--- src/rtl/common_pkg.sv ---
// Shared helpers for FIFO blocks: ceil-log2 sizing and the decoded read mode.
package common_pkg;

  typedef enum logic {
    FIFO_SHOW_AHEAD,
    FIFO_REGISTERED
  } fifo_mode_e;

  // Bits needed to index 'value' distinct states; never less than 1.
  function automatic int clogb2_f(input int value);
    int r;
    r = 0;
    while ((1 << r) < value) r++;
    return (r < 1) ? 1 : r;
  endfunction

endpackage

--- src/rtl/fifo_mem_sdp.sv ---
// Simple dual-port storage: synchronous write, async (show-ahead) or registered read.
module fifo_mem_sdp
  import common_pkg::*;
#(
  parameter int         DW    = 32,
  parameter int         DEPTH = 32,
  parameter fifo_mode_e MODE  = FIFO_REGISTERED,
  localparam int        AW    = clogb2_f(DEPTH)
) (
  input  logic          clk_i,
  input  logic          srst_ni,
  input  logic          we_i,
  input  logic [AW-1:0] waddr_i,
  input  logic [DW-1:0] wdata_i,
  input  logic          re_i,
  input  logic [AW-1:0] raddr_i,
  output logic [DW-1:0] rdata_o
);

  logic [DW-1:0] r_mem [DEPTH];

  always_ff @(posedge clk_i) begin
    if (we_i) r_mem[waddr_i] <= wdata_i;
  end

  if (MODE == FIFO_SHOW_AHEAD) begin : g_async_rd
    logic w_unused_ok;
    assign w_unused_ok = ^{re_i, srst_ni};
    assign rdata_o     = r_mem[raddr_i];
  end else begin : g_reg_rd
    logic [DW-1:0] r_rdata;
    // Read-before-write: a full-FIFO pop+push on the same slot returns the old word.
    always_ff @(posedge clk_i) begin
      if (!srst_ni)  r_rdata <= '0;
      else if (re_i) r_rdata <= r_mem[raddr_i];
    end
    assign rdata_o = r_rdata;
  end

endmodule

--- src/rtl/fifo_sync_prog.sv ---
// Single-clock FIFO with programmable almost thresholds, flush and sticky error flags.
module fifo_sync_prog
  import common_pkg::*;
#(
  parameter int    DEPTH      = 32,
  parameter int    DW         = 32,
  parameter string SHOW_AHEAD = "OFF",
  localparam int   CW         = clogb2_f(DEPTH + 1)
) (
  input  logic          clk_i,
  input  logic          srst_ni,
  input  logic          valid_i,
  input  logic [DW-1:0] data_i,
  input  logic          req_i,
  output logic [DW-1:0] data_o,
  output logic          valid_o,
  input  logic          flush_i,
  input  logic          clr_err_i,
  input  logic [CW-1:0] afull_thr_i,
  input  logic [CW-1:0] aempty_thr_i,
  output logic [CW-1:0] count_o,
  output logic          full_o,
  output logic          empty_o,
  output logic          almost_full_o,
  output logic          almost_empty_o,
  output logic          overflow_o,
  output logic          underflow_o
);

  localparam fifo_mode_e    MODE     = (SHOW_AHEAD == "ON") ? FIFO_SHOW_AHEAD : FIFO_REGISTERED;
  localparam int            AW       = clogb2_f(DEPTH);
  localparam logic [AW-1:0] LAST     = AW'(DEPTH - 1);
  localparam logic [CW-1:0] FULL_CNT = CW'(DEPTH);

  if (SHOW_AHEAD != "ON" && SHOW_AHEAD != "OFF") begin : g_bad_mode
    $error("fifo_sync_prog: SHOW_AHEAD must be \"ON\" or \"OFF\"");
  end
  if (DEPTH < 2) begin : g_bad_depth
    $error("fifo_sync_prog: DEPTH must be >= 2");
  end

  logic [AW-1:0] r_wr_ptr, r_rd_ptr;
  logic [CW-1:0] r_count;
  logic          r_ovf, r_udf;
  logic          w_full, w_empty, w_rd_acc, w_wr_acc, w_wr_en, w_rd_en;
  logic          w_ovf_evt, w_udf_evt;

  assign w_full   = (r_count == FULL_CNT);
  assign w_empty  = (r_count == '0);
  assign w_rd_acc = req_i && !w_empty;
  assign w_wr_acc = valid_i && (!w_full || w_rd_acc);
  // Flush swallows the same-cycle requests without touching memory or flags.
  assign w_wr_en   = w_wr_acc && !flush_i;
  assign w_rd_en   = w_rd_acc && !flush_i;
  assign w_ovf_evt = valid_i && !w_wr_acc && !flush_i;
  assign w_udf_evt = req_i && w_empty && !flush_i;

  always_ff @(posedge clk_i) begin
    if (!srst_ni || flush_i) begin
      r_wr_ptr <= '0;
      r_rd_ptr <= '0;
      r_count  <= '0;
    end else begin
      if (w_wr_acc) r_wr_ptr <= (r_wr_ptr == LAST) ? '0 : r_wr_ptr + 1'b1;
      if (w_rd_acc) r_rd_ptr <= (r_rd_ptr == LAST) ? '0 : r_rd_ptr + 1'b1;
      if (w_wr_acc && !w_rd_acc)      r_count <= r_count + 1'b1;
      else if (w_rd_acc && !w_wr_acc) r_count <= r_count - 1'b1;
    end
  end

  // A new error event wins over a same-cycle clear.
  always_ff @(posedge clk_i) begin
    if (!srst_ni) begin
      r_ovf <= 1'b0;
      r_udf <= 1'b0;
    end else begin
      if (w_ovf_evt)      r_ovf <= 1'b1;
      else if (clr_err_i) r_ovf <= 1'b0;
      if (w_udf_evt)      r_udf <= 1'b1;
      else if (clr_err_i) r_udf <= 1'b0;
    end
  end

  fifo_mem_sdp #(.DW(DW), .DEPTH(DEPTH), .MODE(MODE)) u_mem (
    .clk_i   (clk_i),
    .srst_ni (srst_ni),
    .we_i    (w_wr_en),
    .waddr_i (r_wr_ptr),
    .wdata_i (data_i),
    .re_i    (w_rd_en),
    .raddr_i (r_rd_ptr),
    .rdata_o (data_o)
  );

  if (MODE == FIFO_SHOW_AHEAD) begin : g_valid_sa
    assign valid_o = !w_empty;
  end else begin : g_valid_reg
    logic r_valid;
    always_ff @(posedge clk_i) begin
      if (!srst_ni) r_valid <= 1'b0;
      else          r_valid <= w_rd_en;
    end
    assign valid_o = r_valid;
  end

  assign count_o        = r_count;
  assign full_o         = w_full;
  assign empty_o        = w_empty;
  assign almost_full_o  = (r_count >= afull_thr_i);
  assign almost_empty_o = (r_count <= aempty_thr_i);
  assign overflow_o     = r_ovf;
  assign underflow_o    = r_udf;

endmodule

--- config.mk ---
export PLATFORM = ihp-sg13g2
export DESIGN_NAME = fifo_sync_prog
export DESIGN_NICKNAME = d
export VERILOG_FILES = /design/src/rtl/common_pkg.sv /design/src/rtl/fifo_mem_sdp.sv /design/src/rtl/fifo_sync_prog.sv
export SDC_FILE = /design/constraint.sdc
export NUM_CORES = 1
export LEC_CHECK = 0
export BUFFER_PORTS_ARGS = -buffer_cell sg13g2_buf_2
export CAP_MARGIN = 20
export CELL_PAD_IN_SITES_DETAIL_PLACEMENT = 0
export CELL_PAD_IN_SITES_GLOBAL_PLACEMENT = 1
export CORE_UTILIZATION = 40
export DETAILED_ROUTE_END_ITERATION = 8
export PLACE_DENSITY_LB_ADDON = 0.1
export SKIP_LAST_GASP = 1
export SLEW_MARGIN = 20
export SYNTH_ARGS = -nofsm -noshare
export SYNTH_HDL_FRONTEND = slang
export SYNTH_HIERARCHICAL = 1
export SYNTH_SLANG_ARGS = --single-unit
export TNS_END_PERCENT = 100
--- constraint.sdc ---
create_clock -name clk_i -period 4.7 [get_ports clk_i]
set_input_delay 0.705 -clock clk_i [delete_from_list [all_inputs] [get_ports clk_i]]
set_output_delay 0.705 -clock clk_i [all_outputs]
set_load 0.02 [all_outputs]
# [After elaboration in Yosys (flattened, before gate mapping)]
# Memories as Yosys holds them, arrays and structs flattened. A register that Yosys moved wholly into a read port is not among the register bits.
# Index checks and enable logic that the tools add are counted.
[word_totals] ff_bits=19 latchBits=0 ram_bits=1024 romBits=0 inputBits=50 n_memories=1
[memory_table] name="u_mem.r_mem" words=32 word_bits=32 read_ports=1 rd_ports_with_merged_regs=1 write_ports=1 line_no="fifo_mem_sdp.sv:20" rtl="logic [DW-1:0] r_mem [DEPTH];"
[classes] n_addsub=4 n_mul=0 n_div=0 order_cmp=2 n_eq_ne=3 shifts=0 n_mux=9 bitwise_logic=0 n_reduce_logical=23
[op_table] op="$mux 6" count=2
[op_table] op="$add 5x1->5 const B" count=2
[op_table] op="$eq 5x5->1 const B" count=2
[op_table] op="$logic_and 1x1->1" count=10
[op_table] op="$mux 5" count=2
[op_table] op="$logic_not 1->1" count=7
[op_table] op="$add 6x1->6 const B" count=1
[op_table] op="$eq 6x6->1 const B" count=1
[op_table] op="$ge 6x6->1" count=1
[op_table] op="$le 6x6->1" count=1
[op_table] op="$logic_not 6->1" count=1
[op_table] op="$reduce_bool 2->1" count=3
[op_table] op="$sub 6x1->6 const B" count=1
[op_table] op="$mux 1" count=5
[op_table] op="$logic_or 1x1->1" count=2

# [Depth between registers and ports, before layout]
[logic_depth] ltp_word=9 ltp_mapped=12 mapped_depth_nobuf=8

# [Hierarchy]
# The synthesis kept the hierarchy.
[by_module_without_submodules] mod="fifo_mem_sdp" instances=1 cells_each=3267 area_per_inst_um2=91280.2
[by_module_without_submodules] mod="fifo_sync_prog" instances=1 cells_each=149 area_per_inst_um2=2222.5

# [Worst setup path after synthesis]
# OpenSTA, ideal clock, no wires.
[synth_path] path_type="input to output" start="input port afull_thr_i[0]" end="output port almost_full_o" arrival_ns=1.217 t_required_ns=3.995 slack_ns=2.778 stages=5 path_cell_list="nor2b_1 > a221oi_1 > nand2b_1 > a21oi_1 > a21oi_1"
[synth_between] elab_chain_len=1
[synth_lines] element="from (decl)" line_no="fifo_sync_prog.sv:19" rtl="input logic [CW-1:0] afull_thr_i,"
[synth_lines] element="$ge 6x6->1" line_no="fifo_sync_prog.sv:109" rtl="assign almost_full_o = (r_count >= afull_thr_i);"
[synth_lines] element="to (decl)" line_no="fifo_sync_prog.sv:24" rtl="output logic almost_full_o,"
# Every way passes these cells.

# [Worst setup path in the final report]
[layout_path] start="register r_count[3], in the netlist count_o[3]" end="memory u_mem.r_mem[14][24]"
[layout_between] elab_chain_len=8 elab_cells_between_ends=10 classes_between="eq/ne (1); mux (2); reduce/logical (7)"
[layout_lines] element="from (decl)" line_no="fifo_sync_prog.sv:43" rtl="logic [CW-1:0] r_count;"
[layout_lines] element="from (signal assigned)" line_no="fifo_sync_prog.sv:66" rtl="if (w_wr_acc && !w_rd_acc) r_count <= r_count + 1'b1;"
[layout_lines] element="from (signal assigned)" line_no="fifo_sync_prog.sv:67" rtl="else if (w_rd_acc && !w_wr_acc) r_count <= r_count - 1'b1;"
[layout_lines] element="$logic_not 6->1" line_no="fifo_sync_prog.sv:49" rtl="assign w_empty = (r_count == '0);"
[layout_lines] element="$logic_not 1->1" line_no="fifo_sync_prog.sv:50" rtl="assign w_rd_acc = req_i && !w_empty;"
[layout_lines] element="$logic_and 1x1->1" line_no="fifo_sync_prog.sv:50"
[layout_lines] element="$logic_or 1x1->1 *" line_no="fifo_sync_prog.sv:51" rtl="assign w_wr_acc = valid_i && (!w_full || w_rd_acc);"
[layout_lines] element="$logic_and 1x1->1 *" line_no="fifo_sync_prog.sv:51"
[layout_lines] element="$logic_and 1x1->1 *" line_no="fifo_sync_prog.sv:53" rtl="assign w_wr_en = w_wr_acc && !flush_i;"
[layout_lines] element="named net w_wr_en" line_no="fifo_sync_prog.sv:45" rtl="logic w_full, w_empty, w_rd_acc, w_wr_acc, w_wr_en, w_rd_en;"
[layout_lines] element="$mux 1 *" line_no="fifo_mem_sdp.sv:23" rtl="if (we_i) r_mem[waddr_i] <= wdata_i;"
[layout_lines] element="$mux 1 (not written as such) *" line_no="fifo_mem_sdp.sv:23"
[layout_lines] element="to (decl)" line_no="fifo_mem_sdp.sv:20"
# Mark *: on every way through the listed nets, which the timed path passes. The rest lies on a longest branch.

==> flow_summary.ini <==
[status]
run_status = finished with violations
violations_in_the_final_reports = fanout limit

[yosys]
synth-seq-cells = 1075
synth_common_cells = sg13g2_mux2_1, sg13g2_dfrbpq_1, sg13g2_mux4_1, sg13g2_buf_8, sg13g2_buf_1
synth_xor_area_share_pct = 0.248
main_combinational_cell_family_by_area_after_synthesis = multiplexers
cell_count_after_synthesis = 3416
ys.warnings.count = 4
syn_area_per_cell_sq_um = 27.4
yosys-top-cells-area = sg13g2_dfrbpq_1, sg13g2_mux2_1, sg13g2_mux4_1
ys_types = 39
synth_top_area_cell = sg13g2_dfrbpq_1
yosysSeqAreaShare_pct = 56.3
synth_compound_area_share_pct = 1.36
synth_flop_cell = sg13g2_dfrbpq_1
synth.top_cell.area_share_pct = 56.3
post_synth_and_or_nand_nor_area_fraction_pct = 4.06
synth.mux.area_fraction_pct = 31.1
mappedNetlistArea_sq_um = 93500
yosys.cell_count.top_type = sg13g2_mux2_1

[timing]
grt_setup_unrepaired = no
timing.final.hold_violations = 0
final_min_period_over_clock_period_pct = 63.7
tightestPinTransition_ns = 1.12
fin_crit_ns = 2.99
timing.final.setup_violations = 0
clock-skew-final_ns = 0.0114
timing.max_slew.rel_slack_pct = 55.5
drv_fanout = 1
slew_violations = 0
timing.fmax_mhz = 334
whs_ns = 0.289
final.setup.tns_ns = 0

[layout]
finalCoreUtilization_pct = 46.5
layout.filler_cells = 12700
multiInputGateArea_sq_um = 34400
synthToLayoutAreaGrowth_pct = 15.4
fraction_of_final_layout_cells_with_drive_strength_greater_than_1_pct = 7.44
register_area_sq_um = 52700
fin_nets = 4872

[placement]
io_buffer_count = 94
routabilityCongestion = 0.490
hpwl_mm = 148

[clocking]
clk_transition_reported_paths_ns = 0.03
cts_buffers = 184
ctsHoldBuffers = 0
max-clock-path-buffers = 4
tritoncts = done
ctsRootBufferMaster = sg13g2_buf_16
post-cts-setup-buffers = 0
h-tree-depth = 5
cts.sinks = 1075
cts.repair.resized = 0
clk_latency_ns = 0.42

[run]
cap_viol_max_count = 0

[detailed_routing]
num_vias = 28800
detail-route-antenna-nets = 0
drc_violations = 0
detail_route.wirelength_mm = 201
wire_per_inst_um = 41.5
viasPerCell = 5.95
drtIter0Drc = 1094
firstDrtPassIters = 5

[global_route]
grt_pass1_wl_mm = 283
grtUsageTotal_pct = 9.49
grt_antenna_before_repair = 0
first_global_vias = 32300
pin_count_of_the_biggest_net_entering_global_routing = 17
globalRoute.totalOverflow = 0

[die]
placeableCoreArea_sq_um = 232000
die_height_um = 518
dieWidth_um = 518
initial_core_util_pct = 40.3
taps = 0
fp-row-count = 127
floorplan.die_area_sq_um = 269000
top_level_ports = 95

[worst_setup_path]
worst-endpoint-required_ns = 4.99
critical_path_peak_fanout = 8
setup.worst_path.end_class = flip-flop
timing.rr.start = count_o[3]
timing_worst_setup_path_type = flip-flop to flip-flop
worst_setup_path_startpoint = count_o[3]
sort_of_element_at_the_start_of_the_critical_path = flip-flop
critical_path_arrival_ns = 3.29

[power_and_ir_drop]
power.static_leakage_nw = 8430
vdd_drop_max_v = 0.00535
power_per_cell_area_nw_per_um2 = 207

[hold_path]
hp-start = u_mem/rdata_o[14]
hold_path.class = flip-flop to flip-flop
[logic make-up after synthesis]
| family | after synthesis |
|---|---|
| xor gates and xnor gates | 16 |
| buffers and inverters | 407 |
| muxes | 1351 |
| DFF | 1075 |
| other | 2 |
| and+or+nand+nor | 441 |
| AOI/OAI and AO/OA | 124 |
[per-layer routing]
layer   wire length, um  up-vias  global-route usage [%]  part of all wire, %
Metal1                -    15200                       -                    -
Metal2            99200    13400                    20.8                   49
Metal3           100000      132                    17.3                   50
Metal4             1050        0                       0                 0.52
Metal5                0        -                       0                    0
[worst paths after layout]
| check | endpoint | slack, ns | cells past startpoint |
|---|---|---|---|
| setup / recovery | u_mem/r_mem[14][24] | 1.71 | 9 |
| hold / removal | u_mem/rdata_o[14] | 0.29 | 2 |
| setup reg to reg | u_mem/r_mem[14][24] | 1.71 | 9 |
| hold reg to reg | u_mem/rdata_o[14] | 0.29 | 2 |
[sequential cells by signal, summed over array words and instances (netlist names)]
register / cells
count_o: 6
overflow_o: 1
r_rd_ptr: 5
r_wr_ptr: 5
u_mem/r_mem: 1024
u_mem/rdata_o: 32
underflow_o: 1
valid_o: 1
[per-stage QoR]
stage                     total power (W)  area (sq um)  cells  setup slack [ns]
after floorplan                    0.0133        101000   4489              2.78
after global placement             0.0135         99200   4636              1.38
after detailed placement           0.0135         99200   4636              1.36
after CTS                          0.0224        108000   4828              1.66
after global routing               0.0228        108000   4828              1.43
final                              0.0223        108000   4829              1.71
[cells in the final DEF (no fill, tap or decap), types with 2 or more instances in the layout]
master and count:
sg13g2_a21o_1 5, sg13g2_nor2_1 100, sg13g2_nand2_2 3, sg13g2_nand2b_1 61, sg13g2_buf_2 148, sg13g2_nor4_1 10
sg13g2_nor2b_2 3, sg13g2_dfrbpq_1 1075, sg13g2_or4_1 2, sg13g2_or2_1 17, sg13g2_xnor2_1 13, sg13g2_nand4_1 25
sg13g2_nor2_2 2, sg13g2_nand3_1 50, sg13g2_a221oi_1 18, sg13g2_mux2_1 1120, sg13g2_nor2b_1 23, sg13g2_nand2b_2 3
sg13g2_nor3_1 25, sg13g2_a22oi_1 15, sg13g2_tiehi 1075, sg13g2_nand3b_1 6, sg13g2_buf_1 386, sg13g2_o21ai_1 62
sg13g2_a21oi_1 24, sg13g2_and2_1 9, sg13g2_inv_1 15, sg13g2_nand2_1 98, sg13g2_buf_4 3, sg13g2_mux4_1 231
sg13g2_xor2_1 3, sg13g2_buf_16 192
[final cells by class]
type	count	area share (%)
timing repair buffer	537	3.88
inverter	17	0.0925
sequential	1075	48.8
tie	1075	7.23
multi-input combinational	1932	31.9
antenna	1	0.00505
clock buffer	192	8.07
[worst max-delay path, cell delays in order, from the launching register on]
cell	delay [ns]
sg13g2_dfrbpq_1	0.18
sg13g2_buf_1	0.18
sg13g2_or4_1	0.17
sg13g2_nor4_2	0.07
sg13g2_nand2b_1	0.13
sg13g2_nor2_1	0.11
sg13g2_nand3b_1	0.34
sg13g2_nor2_1	0.95
sg13g2_buf_1	0.50
sg13g2_mux2_1	0.24
[power by group]
part           total (W)  internal (W)  switching (W)
clock network    0.00890       0.00594        0.00295
logic           0.000650      0.000305       0.000344
registers         0.0127        0.0127      0.0000745
Note: power is estimated with default switching activity, not from simulation.
